<file path="src/rtl/mem_access_ctrl.sv">
// mem_access_ctrl: load/store unit that moves RV32I byte/half/word accesses over a word-wide memory bus
// with alignment checks, lane steering, load extension and an ack timeout.
module mem_access_ctrl #(
  parameter int TIMEOUT_CYCLES = 255
) (
  input  logic        clk,
  input  logic        rst_n,
  input  logic        lam_new,
  input  logic        lam_rw,
  input  logic [2:0]  lam_type,
  input  logic [4:0]  lam_sel_out,
  input  logic [31:0] lam_wdata,
  input  logic [31:0] addr,
  output logic        mem_req,
  output logic        mem_we,
  output logic [31:0] mem_addr,
  output logic [31:0] mem_wdata,
  output logic [3:0]  mem_wstrb,
  input  logic        mem_ack,
  input  logic [31:0] mem_rdata,
  output logic        wb_en,
  output logic [4:0]  wb_sel,
  output logic [31:0] wb_data,
  output logic        busy,
  output logic        lam_err
);
  typedef enum logic [1:0] {IDLE, REQ, WB, ERR} state_t;
  state_t      state;
  logic        rw;
  logic [2:0]  ty;
  logic [4:0]  sel;
  logic [1:0]  lo;
  logic [15:0] cnt;
  logic        legal;
  logic        misaligned;
  logic [31:0] sdata;
  logic [3:0]  sstrb;
  logic [7:0]  rbyte;
  logic [15:0] rhalf;
  logic [31:0] fmt;
  always_comb begin
    misaligned = (lam_type[1:0] == 2'b01 && addr[0]) || (lam_type[1:0] == 2'b10 && addr[1:0] != 2'b00);
    legal = (lam_rw ? (lam_type <= 3'b010) : !(lam_type inside {3'b011, 3'b110, 3'b111})) && !misaligned;
    sdata = lam_type[1:0] == 2'b00 ? {4{lam_wdata[7:0]}} :
            lam_type[1:0] == 2'b01 ? {2{lam_wdata[15:0]}} : lam_wdata;
    sstrb = lam_type[1:0] == 2'b00 ? 4'b0001 << addr[1:0] :
            lam_type[1:0] == 2'b01 ? (addr[1] ? 4'b1100 : 4'b0011) : 4'b1111;
    rbyte = mem_rdata[{lo, 3'b000} +: 8];
    rhalf = lo[1] ? mem_rdata[31:16] : mem_rdata[15:0];
    fmt = ty == 3'b000 ? {{24{rbyte[7]}}, rbyte} :
          ty == 3'b100 ? {24'd0, rbyte} :
          ty == 3'b001 ? {{16{rhalf[15]}}, rhalf} :
          ty == 3'b101 ? {16'd0, rhalf} : mem_rdata;
    busy = rst_n && (state != IDLE || lam_new);
  end
  always_ff @(posedge clk or negedge rst_n) begin
    if (!rst_n) begin
      state     <= IDLE;
      rw        <= 1'b0;
      ty        <= 3'd0;
      sel       <= 5'd0;
      lo        <= 2'd0;
      cnt       <= 16'd0;
      mem_req   <= 1'b0;
      mem_we    <= 1'b0;
      mem_addr  <= 32'd0;
      mem_wdata <= 32'd0;
      mem_wstrb <= 4'd0;
      wb_en     <= 1'b0;
      wb_sel    <= 5'd0;
      wb_data   <= 32'd0;
      lam_err   <= 1'b0;
    end else begin
      case (state)
        IDLE: if (lam_new) begin
          rw        <= lam_rw;
          ty        <= lam_type;
          sel       <= lam_sel_out;
          lo        <= addr[1:0];
          cnt       <= 16'd0;
          mem_addr  <= {addr[31:2], 2'b00};
          mem_we    <= lam_rw;
          mem_wdata <= lam_rw ? sdata : 32'd0;
          mem_wstrb <= lam_rw ? sstrb : 4'd0;
          mem_req   <= legal;
          lam_err   <= !legal;
          state     <= legal ? REQ : ERR;
        end
        REQ: if (mem_ack) begin
          mem_req <= 1'b0;
          wb_en   <= !rw && sel != 5'd0;
          wb_sel  <= rw ? wb_sel : sel;
          wb_data <= rw ? wb_data : fmt;
          state   <= rw ? IDLE : WB;
        end else begin
          // the count reaching the limit only aborts when no ack arrived this cycle
          cnt <= cnt + 16'd1;
          if (cnt == 16'(TIMEOUT_CYCLES - 1)) begin
            mem_req <= 1'b0;
            lam_err <= 1'b1;
            state   <= ERR;
          end
        end
        WB: begin
          wb_en <= 1'b0;
          state <= IDLE;
        end
        default: begin
          lam_err <= 1'b0;
          state   <= IDLE;
        end
      endcase
    end
  end
endmodule

</file>
<file path="config.mk">
export PLATFORM = asap7
export DESIGN_NAME = mem_access_ctrl
export DESIGN_NICKNAME = d
export VERILOG_FILES = /design/src/rtl/mem_access_ctrl.sv
export SDC_FILE = /design/constraint.sdc
export NUM_CORES = 1
export LEC_CHECK = 0
export ABC_AREA = 1
export BUFFER_PORTS_ARGS = -buffer_cell BUFx2_ASAP7_75t_R
export CAP_MARGIN = 5
export CORE_MARGIN = 1
export CORE_UTILIZATION = 56
export CORNER = TC
export CTS_BUF_LIST = BUFx4_ASAP7_75t_R
export DETAILED_ROUTE_END_ITERATION = 16
export PLACE_DENSITY_LB_ADDON = 0.25
export SYNTH_ARGS = -nofsm -noshare
export SYNTH_HDL_FRONTEND = slang
export SYNTH_SLANG_ARGS = --single-unit
</file>
<file path="constraint.sdc">
# times in ps, capacitances in fF
create_clock -name clk -period 300 [get_ports clk]
set_input_delay 0 -clock clk [delete_from_list [all_inputs] [get_ports clk]]
set_output_delay 0 -clock clk [all_outputs]
set_load 2 [all_outputs]
</file>
# == Word level (Yosys, flattened, before mapping) ==
# Index checks and enable logic that the tools add are counted.
# classes
n_lt_le_gt_ge,1
reduce_logical,27
shift,2
addsub,1
eq_ne,16
n_bitwise,2
mux,32
# ops
operator,n
two-way mux 32 bit,7
two-way mux 16 bit,3
case mux 16 bit (2 select lines),1
variable part select 32 x 6 -> 8 bit,1
adder 16 x 1 -> 16 bit (second input constant),1
equality test 16 x 8 -> 1 bit (second input constant),1
two-way mux 4 bit,4
equality test 3 bit (second input constant),4
two-way mux 2 bit,5
AND reduction 3 bit,3
two-way mux 1 bit,8
!= test 2 bit (second input constant),4
nonzero test 2 bit,4
AND reduction 2 bit,3
logical AND 1 bit,5
nonzero test 5 bit,1
equality test 2 x 1 -> 1 bit (second input constant),2
equality test 2 bit (second input constant),2
zero test 1 bit,4
zero test 2 bit,2
case mux 1 bit (2 select lines),2
case mux 2 bit (2 select lines),1
AND reduction 4 bit,1
left shift 1 x 2 -> 4 bit (first input constant),1
9 further kinds,11
# word_totals
output_inout_bits,110
in_bits,109
ff_bits,135

# == Longest topological paths before layout ==
# Gate-level depths: netlist (run 1).
# depth
depth_word,8
ltp_mapped,8

# == Worst setup path before layout (run 1) ==
# OpenSTA, ideal clock, no wires.
# synth_timing
path_type,register -> register
startpoint,register state[0]
endpoint,register wb_data[15]
stages_incl_launch_ff,9
required_ps,272.0
n_path_buf,2
period_less_slack_ps,261.8
arrival_ps,233.8
setup_slack_ps,38.2
setup_ps,28.0
path_cell_list,DFFASRHQNx1 INVx1 NAND2x1 NOR2x1 NAND2x1 BUFx3 BUFx4f AOI211x1 AOI21x1
# synth_via
elab_chain_cells,2
# synth_rtl
element,line_no,rtl
start: declaration,28,state_t state;
start signal: assignment,87,state <= legal ? REQ : ERR;
start signal: assignment,94,state <= rw ? IDLE : WB;
equality test 2 x 1 -> 1 bit,74,case (state)
AND reduction 3 bit (no source line),-,
end signal: assignment,93,wb_data <= rw ? wb_data : fmt;
end: declaration,23,"output logic [31:0] wb_data,"
# No other way between the ends.
# A chain may end at the register's enable or synchronous reset.

# == Worst setup path after layout (run 1) ==
# layout_timing
startpoint,register state[0]
endpoint,register wb_data[29]
# The elaborated chain is that of the path after synthesis.

==> impl_metrics.csv, run 1 <==
group,metric,value,unit
status,outcome,"completed",
worst_setup_path,cp_top_family,"buffers and inverters",
worst_setup_path,reg2regPathDepth,10,
yosys,async_flop_share,1.00,
layout,num-fill-cells,740,
worst_setup_path,critPathSlowestCell,"DFFASRHQNx1",
clock_network,cts_tree,"done",
yosys,ys_types,33,
sta,fin_skew,5.47,ps
sta,slew_violations,0,
worst_setup_path,startpoint,"state[0]",
layout,most-common-layout-cells,"BUFx2, INVx1, DFFASRHQNx1, TIEHIx1, AO21x1",
clock_network,cts.htree.levels,4,
routing,vias_per_cell,6.52,
placed_design,gp_congestion,0.568,
layout,nets,1652,
placed_design,io_buffers,216,
yosys,syn_area,110,sq um
sta,max_freq,3390,MHz
routing,wl_m4,430,um
clock_network,clk_pin_slew,24,ps
placed_design,postPlaceCellArea,134,sq um
sta,final-setup-viol-count,0,
sta,slew_headroom,0.485,
yosys,yosysSeqAreaShare,0.464,
sta,rsz0062_at_grt,"yes",
worst_setup_path,timing.rr.end,"wb_data[29]",
hold_path,hold_depth,6,
sta,min_period_over_period,0.983,
worst_setup_path,r2r_setup_slack,5,ps
routing,postRouteAntennaNets,0,
worst_setup_path,crit_chain,"BUFx3, INVx1, NAND2x1, NOR2x1, NAND2x2, BUFx6f, AOI21x1, BUFx2, AOI21x1, BUFx2",
layout,syn2layout_area_growth,49.3,%
worst_setup_path,r2r-start,"state[0]",
hold_path,hp-start,"mem_rdata[23]",
die,rows,51,
routing,routedWlPerCell,1.98,um
sta,layout_min_cycle_time,295,ps
routing,dr_total_vias,10816,
worst_setup_path,worst-setup-path-type,"reg2reg",
yosys,synth_top_flop_cell,"DFFASRHQNx1",
worst_setup_path,cp_data_required_time,360,ps
layout,diodes,0,
global_routing,grt_pass1_vias,9456,
yosys,ys_seq_elements,135,
worst_setup_path,crit_fanout,30,
sta,final-hold-violation-count,0,
layout,final_common_cell,"BUFx2",
clock_network,cts_made_buffers,17,
routing,wl_m2,905,um
power_and_ir_drop,powerDensity,17900,mW/mm^2
yosys,synth.avg_cell_area,0.134,sq um
power_and_ir_drop,ir_drop,7090,uV
clock_network,cts_buffer_depth,2,
placed_design,place_hpwl,1880,um
yosys,syn_inst,823,
yosys,yosys_warnings,1,
die,die_w,16.0,um
power_and_ir_drop,leakagePower,119,nW
layout,drive_gt1_frac,0.487,
layout,utilization,0.856,
worst_setup_path,slowest_delay,62,ps
routing,drt_iter0_markers,258,
global_routing,grt_usage,0.137,
sta,worst_slew_pin_slew,165,ps
worst_setup_path,crit_buf_inv,5,
die,die_area,257,sq um
global_routing,grt.overflow.total,0,
clock_network,cts_root_buf,"BUFx4",
die,pin_count,219,
worst_setup_path,cp-start-kind,"flip-flop",
hold_path,hold_end,"wb_data[23]",
routing,drt_drc_violations_left,0,
clock_network,clk_latency,75,ps
die,coreArea,193,sq um
worst_setup_path,cp.arrival,355,ps
routing,dr.pass1.iters,7,
global_routing,grt_first_pass_wirelength,4610,um
hold_path,min_path_type,"in2reg",
layout,final_cell_area,165,sq um
sta,holdWs,5.59,ps
worst_setup_path,end_kind,"flip-flop",
clock_network,clock_sink_count,135,
global_routing,grt_max_degree,67,
die,start_util,0.573,
die,die_h,16.0,um
flow_run,cap_violations,0,
routing,wl_m3,1780,um
routing,drt_wl_total,3290,um
routing by layer:
| metal | vias up | share of wire | track usage |
|---|---|---|---|
| M1 | 3949 | - | - |
| M2 | 5618 | 0.28 | 0.282 |
| M3 | 1062 | 0.54 | 0.292 |
| M4 | 187 | 0.13 | 0.0472 |
| M5 | 0 | 0.052 | 0.0480 |
| M6 | 0 | 0 | 0 |
| M7 | - | 0 | 0 |
worst register-to-register path, stage by stage, from the launching register on:
cell and delay [ps]:
DFFASRHQNx1 62, BUFx3 25, INVx1 10, NAND2x1 20, NOR2x1 26, NAND2x2 24, BUFx6f 36, AOI21x1 22
BUFx2 23, AOI21x1 11, BUFx2 21
cells by family after synthesis:
logic type / share of synthesized area
and+or+nand+nor: 0.173
other: 0.000793
DFF: 0.464
AOI/OAI and AO/OA: 0.261
buffers and inverters: 0.101
through the flow:
stage	TNS [ps]	total power, mW	setup WS [ps]	std cells
after floorplan	0	1.99	38.2	958
after global placement	0	2.35	9.59	1253
after detailed placement	0	2.36	3.48	1253
after CTS	0	2.84	2.37	1546
after global routing	-8.57	3.04	-4.04	1658
final	0	2.95	5.15	1658
layout make-up:
class | count | area [sq um] | area share
clock buffer | 17 | 1.74 | 0.0105
clock inverter | 15 | 1.90 | 0.0115
inverter | 173 | 7.67 | 0.0465
multi-input combinational | 468 | 48.0 | 0.291
sequential | 135 | 51.2 | 0.311
tap | 102 | 2.97 | 0.0180
tie | 137 | 5.99 | 0.0364
timing repair buffer | 611 | 45.4 | 0.275
sequential cells by signal, indices dropped and copies added, names as in the netlist, 2 cells and up:
| signal | flops |
|---|---|
| lo | 2 |
| mem_wdata | 32 |
| sel | 5 |
| mem_wstrb | 4 |
| mem_addr | 30 |
| cnt | 16 |
| state | 2 |
| ty | 3 |
| wb_data | 32 |
| wb_sel | 5 |
cell usage after synthesis (all sizes together), types with 3 or more instances:
cell type / instances / share of area
AOI221: 3 / 0.0055
DFFASRHQN: 135 / 0.46
OAI22: 8 / 0.011
INV: 173 / 0.069
NAND2: 46 / 0.038
NAND3: 6 / 0.0099
AOI22: 3 / 0.0040
BUF: 45 / 0.032
OAI21: 28 / 0.030
NOR2: 49 / 0.039
AO21: 78 / 0.062
AND2: 44 / 0.035
AOI21: 51 / 0.054
OA21: 48 / 0.044
AND3: 46 / 0.036
AOI211: 4 / 0.0063
OA211: 5 / 0.0053
OR3: 11 / 0.0087
AO22: 31 / 0.037
where the power goes:
group          leakage (nW)  switching, mW  internal [mW]  total [mW]
clock network          3.48          0.220          0.125       0.344
registers              22.7          0.115          0.825       0.940
logic                  92.6          0.897          0.764        1.66
total                   119           1.23           1.71        2.95
worst max path at each step:
stage | to | slack, ps | depth (start not counted)
5_1_grt | wb_data[28] | -4 | 10
3_3_place_gp | wb_data[11] | 10 | 7
3_5_place_dp | wb_data[8] | 3 | 7
6_report | wb_data[29] | 5 | 10
2_1_floorplan | wb_data[15] | 38 | 8
4_1_cts | wb_data[8] | 2 | 7
timing repair:
| action | CTS | global route |
|---|---|---|
| cloned | 0 | 0 |
| resized for setup | 0 | 4 |
| hold endpoints to repair | 251 | 57 |
| setup buffers | 2 | 3 |
| endpoints found under the setup margin | 1 | 14 |
| hold buffers | 259 | 109 |
| pin swaps | 0 | 1 |
(Power assumes the default switching activity.)
==> run 2: changes to the inputs <==
CELL_PAD_IN_SITES_DETAIL_PLACEMENT = 1   (was unset)
CELL_PAD_IN_SITES_GLOBAL_PLACEMENT = 1   (was unset)
CORE_UTILIZATION = 43   (was 56)
==> run 2 against run 1 <==
Effect of this change:
- sequential power is 0.4% higher
- critical endpoint is now wb_data[2]
- sequential share of layout area decreased by 0.69 points
- clock-buffer cell count unchanged
- largest cell class unchanged
- final area increased by 2.3%
==> impl_metrics.csv, run 2 (same netlist as run 1, synthesis figures left out) <==
group,metric,value,unit
status,outcome,"completed",
sta,finalWorstSetupSlack,3.91,ps
die,rows,59,
worst_setup_path,worst-setup-path-type,"reg2reg",
routing,vias_per_cell,6.47,
global_routing,grt_pass1_vias,9926,
sta,slew_headroom,0.484,
worst_setup_path,critPathSlowestCell,"DFFASRHQNx1",
die,pin_count,219,
clock_network,clk_pin_slew,29,ps
layout,utilization,0.662,
global_routing,grt_max_degree,78,
layout,largestRegisters,"mem_wdata: 32 flops, wb_data: 32 flops, mem_addr: 30 flops",
layout,multi_input_area,48.0,sq um
worst_setup_path,cp-start-kind,"flip-flop",
sta,final-hold-violation-count,0,
sta,min_period_over_period,0.987,
worst_setup_path,crit_chain,"INVx1, NAND2x1, NOR2x2, BUFx3, OA21x2, BUFx2, AOI21x1, AOI22x1, BUFx2",
worst_setup_path,end_kind,"flip-flop",
clock_network,cts_buffer_depth,2,
routing,postRouteAntennaNets,0,
power_and_ir_drop,p_sw_frac,0.428,
clock_network,clk_latency,78,ps
power_and_ir_drop,p_sw,1.33,mW
clock_network,cts_root_buf,"BUFx4",
global_routing,grt_usage,0.127,
sta,slew_violations,0,
placed_design,pre_cts_slack,25.7,ps
clock_network,clock_sink_count,135,
worst_setup_path,crit_top_cell,"BUFx2",
sta,final-setup-viol-count,0,
clock_network,cts_made_buffers,17,
die,start_util,0.433,
routing,drt_drc_violations_left,0,
die,die_area,325,sq um
power_and_ir_drop,powerDensity,18500,mW/mm^2
power_and_ir_drop,p_int,1.78,mW
layout,final_common_cell,"BUFx2",
worst_setup_path,cp_data_required_time,360,ps
die,coreArea,255,sq um
die,die_h,18.0,um
placed_design,io_buffers,216,
layout,diodes,0,
power_and_ir_drop,clkPwrFrac,0.126,
clock_network,cts.htree.levels,4,
power_and_ir_drop,leakagePower,122,nW
routing,drt_wl_total,4020,um
global_routing,grt.overflow.total,0,
routing,dr_total_vias,11043,
routing,dr.pass1.iters,4,
hold_path,min_path_type,"in2async",
sta,rsz0062_at_grt,"yes",
power_and_ir_drop,power,3.11,mW
power_and_ir_drop,ir_drop,7410,uV
layout,num-fill-cells,2213,
layout,nets,1684,
placed_design,place_hpwl,2060,um
placed_design,gp_congestion,0.567,
worst_setup_path,reg2regPathDepth,9,
die,die_w,18.0,um
layout,drive_gt1_frac,0.496,
worst_setup_path,crit_buf_inv,4,
layout,most-common-layout-cells,"BUFx2, INVx1, DFFASRHQNx1, TIEHIx1, AO21x1",
sta,fin_skew,7.28,ps
sta,worst_slew_pin_slew,165,ps
worst_setup_path,crit_fanout,11,
routing,routedWlPerCell,2.36,um
sta,max_freq,3380,MHz
layout,regArea,51.2,sq um
worst_setup_path,cp_top_family,"buffers and inverters",
routing,drt_iter0_markers,160,
worst_setup_path,slowest_delay,70,ps
sta,layout_min_cycle_time,296,ps
layout,syn2layout_area_growth,52.7,%
worst_setup_path,cp.depth,9,
sta,tns,0,ps
global_routing,grt_first_pass_wirelength,5260,um
worst_setup_path,cp.arrival,356,ps
clock_network,cts_tree,"done",
flow_run,cap_violations,0,
power_and_ir_drop,seq_power_share,0.304,
layout,final_cell_area,169,sq um
power_and_ir_drop,combPwrFrac,0.571,
placed_design,postPlaceCellArea,134,sq um
run 2: cell types whose count changed in the layout (fill, tap and decap cells not counted), moves of 2 or more:
cell          delta
INVx8            +2
INVx2            -6
BUFx3            +4
CKINVDCx5p33     +2
BUFx6f           -3
BUFx2           +30
run 2: final timing paths:
path	slack (ps)	startpoint	end
max	4	ty[0]	wb_data[2]
min	2	rst_n	mem_addr[17]
max reg2reg	4	ty[0]	wb_data[2]
min reg2reg	58	mem_req	mem_req
max in group asynchronous	226	rst_n	state[1]
min in group clk	5	mem_rdata[26]	wb_data[10]
run 2: area by class of cell:
type                    instances  area share
clock inverters                15      0.0170
multi-input cells             468       0.285
repair buffers                643       0.283
well taps                     118      0.0204
inverters                     173      0.0454
tie cells                     137      0.0356
flip-flops and latches        135       0.304
clock buffers                  17      0.0103
run 2: timing repair:
item                       CTS  global route
hold buffers               262           136
resized for setup            0             3
pin swaps                    0             1
gates cloned                 0             0
setup endpoints to repair    1            12
setup buffers                2             2
hold endpoints to repair   189            61
run 2: stage by stage:
stage,hold WS (ps),cells
finish,2.28,1706
global route,0.0476,1706
CTS,-42.4,1568
detailed placement,22.4,1272
global placement,22.3,1272
floorplan,-21.2,958
run 2: power by group through the flow:
| stage | combinational, mW | clock, mW | sequential [mW] |
|---|---|---|---|
| floorplan | 1.05 | 0 | 0.932 |
| finish | 1.77 | 0.391 | 0.944 |
| CTS | 1.63 | 0.387 | 0.934 |
| global placement | 1.42 | 0 | 0.948 |
| global route | 1.84 | 0.408 | 0.955 |
| detailed placement | 1.44 | 0 | 0.953 |
run 2: layer usage:
metal	vias up	share of wire	global-route usage	wire length (um)
M7	-	0	0	0
M3	859	0.55	0.280	2220
M5	0	0.036	0.0280	145
M1	4013	-	-	-
M6	0	0	0	0
M4	152	0.10	0.0433	406
M2	6019	0.31	0.265	1250
run 2: tightest hold or removal path: stages:
cell	delay [ps]
BUFx2	13
BUFx2	15
BUFx2	15
BUFx4	26
BUFx3	44
==> run 3: changes to the inputs <==
ABC_AREA = unset   (was 1)
==> run 3 against run 2 <==
Effect of this change:
- non-clock buffer count decreased by 122
- synthesized area shrank 5.0%
- combinational power fell by 19%
- via count is 9.1% lower
==> impl_metrics.csv, run 3 <==
group,metric,value,unit
die,pin_count,219,
yosys,yosysTopAreaCell,"DFFASRHQNx1",
clock_network,cts_made_buffers,17,
power_and_ir_drop,leakagePower,115,nW
power_and_ir_drop,p_int,1.63,mW
die,die_area,310,sq um
routing,drt_drc_violations_left,0,
die,die_h,17.6,um
clock_network,cts.htree.levels,4,
layout,largestRegisters,"mem_wdata: 32 flops, wb_data: 32 flops, mem_addr: 30 flops",
flow_run,cap_violations,0,
worst_setup_path,cp.arrival,350,ps
die,coreArea,239,sq um
worst_setup_path,critPathSlowestCell,"DFFASRHQNx1",
sta,tns,0,ps
clock_network,cts_root_buf,"BUFx4",
sta,final-setup-viol-count,0,
die,rows,57,
routing,drt_wl_total,3680,um
yosys,ys_seq_elements,135,
routing,dr_total_vias,10034,
routing,dr.pass1.iters,4,
global_routing,grt_max_degree,87,
placed_design,place_hpwl,1990,um
sta,min_period_over_period,0.974,
routing,wl_m3,2040,um
routing,highest_layer,"M5",
worst_setup_path,worst-setup-path-type,"reg2reg",
power_and_ir_drop,powerDensity,17900,mW/mm^2
clock_network,clk_pin_slew,25,ps
yosys,synth_top_cell_area_share,0.488,
layout,most-common-layout-cells,"BUFx2, DFFASRHQNx1, TIEHIx1, INVx1, AO21x1",
power_and_ir_drop,clkPwrFrac,0.132,
yosys,syn_area,105,sq um
power_and_ir_drop,p_sw_frac,0.401,
worst_setup_path,crit_chain,"BUFx3, AND3x1, BUFx8, AND2x2, BUFx2, AO21x1",
status,outcome,"completed",
yosys,synth_area_leaders,"DFFASRHQNx1, AO21x1, AND2x2",
placed_design,pre_cts_slack,18.4,ps
yosys,async_flop_share,1.00,
sta,max_freq,3420,MHz
routing,wl_m2,1100,um
layout,drive_gt1_frac,0.524,
worst_setup_path,end_kind,"flip-flop",
layout,nets,1505,
layout,final_common_cell,"BUFx2",
global_routing,grt_pass1_vias,9740,
clock_network,clock_sink_count,135,
sta,holdWs,4.44,ps
sta,worst_slew_pin_slew,173,ps
power_and_ir_drop,combPwrFrac,0.530,
placed_design,io_buffers,216,
yosys,yosys_warnings,1,
sta,layout_min_cycle_time,292,ps
global_routing,grt_first_pass_wirelength,5320,um
sta,slew_headroom,0.459,
sta,slew_violations,0,
routing,routedWlPerCell,2.41,um
power_and_ir_drop,seq_power_share,0.339,
power_and_ir_drop,ir_drop,5860,uV
layout,final_cell_area,152,sq um
worst_setup_path,cp-start-kind,"flip-flop",
power_and_ir_drop,p_sw,1.09,mW
worst_setup_path,slowest_delay,74,ps
worst_setup_path,cp_data_required_time,357,ps
global_routing,grt.overflow.total,0,
die,start_util,0.438,
routing,wl_m4,347,um
yosys,ys_types,30,
placed_design,place_inst,1216,
global_routing,grt_usage,0.140,
yosys,synth.most_common_cell,"DFFASRHQNx1",
die,die_w,17.6,um
yosys,synth.avg_cell_area,0.136,sq um
placed_design,postPlaceCellArea,129,sq um
hold_path,min_path_type,"in2reg",
clock_network,cts_tree,"done",
layout,final_cells,1523,
yosys,synth_top_flop_cell,"DFFASRHQNx1",
sta,finalWorstSetupSlack,7.67,ps
layout,num-fill-cells,2006,
clock_network,clk_latency,76,ps
routing,drt_iter0_markers,207,
sta,final-hold-violation-count,0,
worst_setup_path,crit_fanout,62,
sta,fin_skew,5.22,ps
yosys,syn_inst,770,
layout,diodes,0,
yosys,yosysSeqAreaShare,0.488,
layout,syn2layout_area_growth,45.2,%
routing,postRouteAntennaNets,0,
clock_network,cts_buffer_depth,2,
routing,vias_per_cell,6.59,
placed_design,gp_congestion,0.575,
yosys,synth_common_cells,"DFFASRHQNx1, INVx1, AO21x1",
-- run 3: per-stage QoR --
step                      power, mW  utilization
after floorplan                1.84            -
after global placement         2.21        0.539
after detailed placement       2.22        0.539
after CTS                      2.66        0.628
after global routing           2.81        0.636
final                          2.73        0.636
-- run 3: final cells by class --
class | instances | area [sq um] | area share
clock buffer | 18 | 1.84 | 0.0121
clock inverter | 14 | 1.25 | 0.00823
inverter | 131 | 5.73 | 0.0376
multi-input combinational | 453 | 44.1 | 0.290
sequential | 135 | 51.2 | 0.336
tap | 114 | 3.32 | 0.0218
tie | 137 | 5.99 | 0.0394
timing repair buffer | 521 | 38.8 | 0.255
-- run 3: cells by family after synthesis --
family,after synthesis,share of synthesized area
buffers and inverters,180,0.0905
AO/OA/AOI/OAI,211,0.207
XOR/XNOR,9,0.0138
other,2,0.000834
flip-flops,135,0.488
AND/OR/NAND/NOR,233,0.200
-- run 3: repair_timing --
action                                  CTS  global route
endpoints found under the setup margin    0            10
hold endpoints to repair                250            22
setup buffers                             0             2
hold buffers                            250            23
resized for setup                         0             2
-- run 3: final timing paths --
check | startpoint | end | slack (ps) | depth (start not counted)
max | state[0] | mem_addr[20] | 8 | 6
min | mem_rdata[26] | wb_data[26] | 4 | 5
max reg2reg | state[0] | mem_addr[20] | 8 | 6
min reg2reg | mem_req | mem_req | 56 | 1
max in group asynchronous | rst_n | sel[1] | 171 | 6
min in group asynchronous | rst_n | mem_wstrb[3] | 6 | 5
-- run 3: per-layer routing --
layer	GRT usage	vias to the layer above
M1	-	3638
M2	0.263	5469
M3	0.322	738
M4	0.0389	189
M5	0.0534	0
M6	0	0
M7	0	-
-- run 3: power by group through the flow --
| stage | logic, mW | clock network [mW] | registers (mW) |
|---|---|---|---|
| 4_1_cts | 1.39 | 0.356 | 0.914 |
| 2_1_floorplan | 0.928 | 0 | 0.910 |
| 3_3_place_gp | 1.28 | 0 | 0.926 |
| 6_report | 1.44 | 0.359 | 0.924 |
| 3_5_place_dp | 1.29 | 0 | 0.929 |
| 5_1_grt | 1.50 | 0.373 | 0.934 |
-- run 3: critical path: cells and delay by family (launching register included) --
kind | cells | cell delay (ps)
buf+inv | 3 | 94
flops | 1 | 74
simple gates | 2 | 67
compound gates | 1 | 20
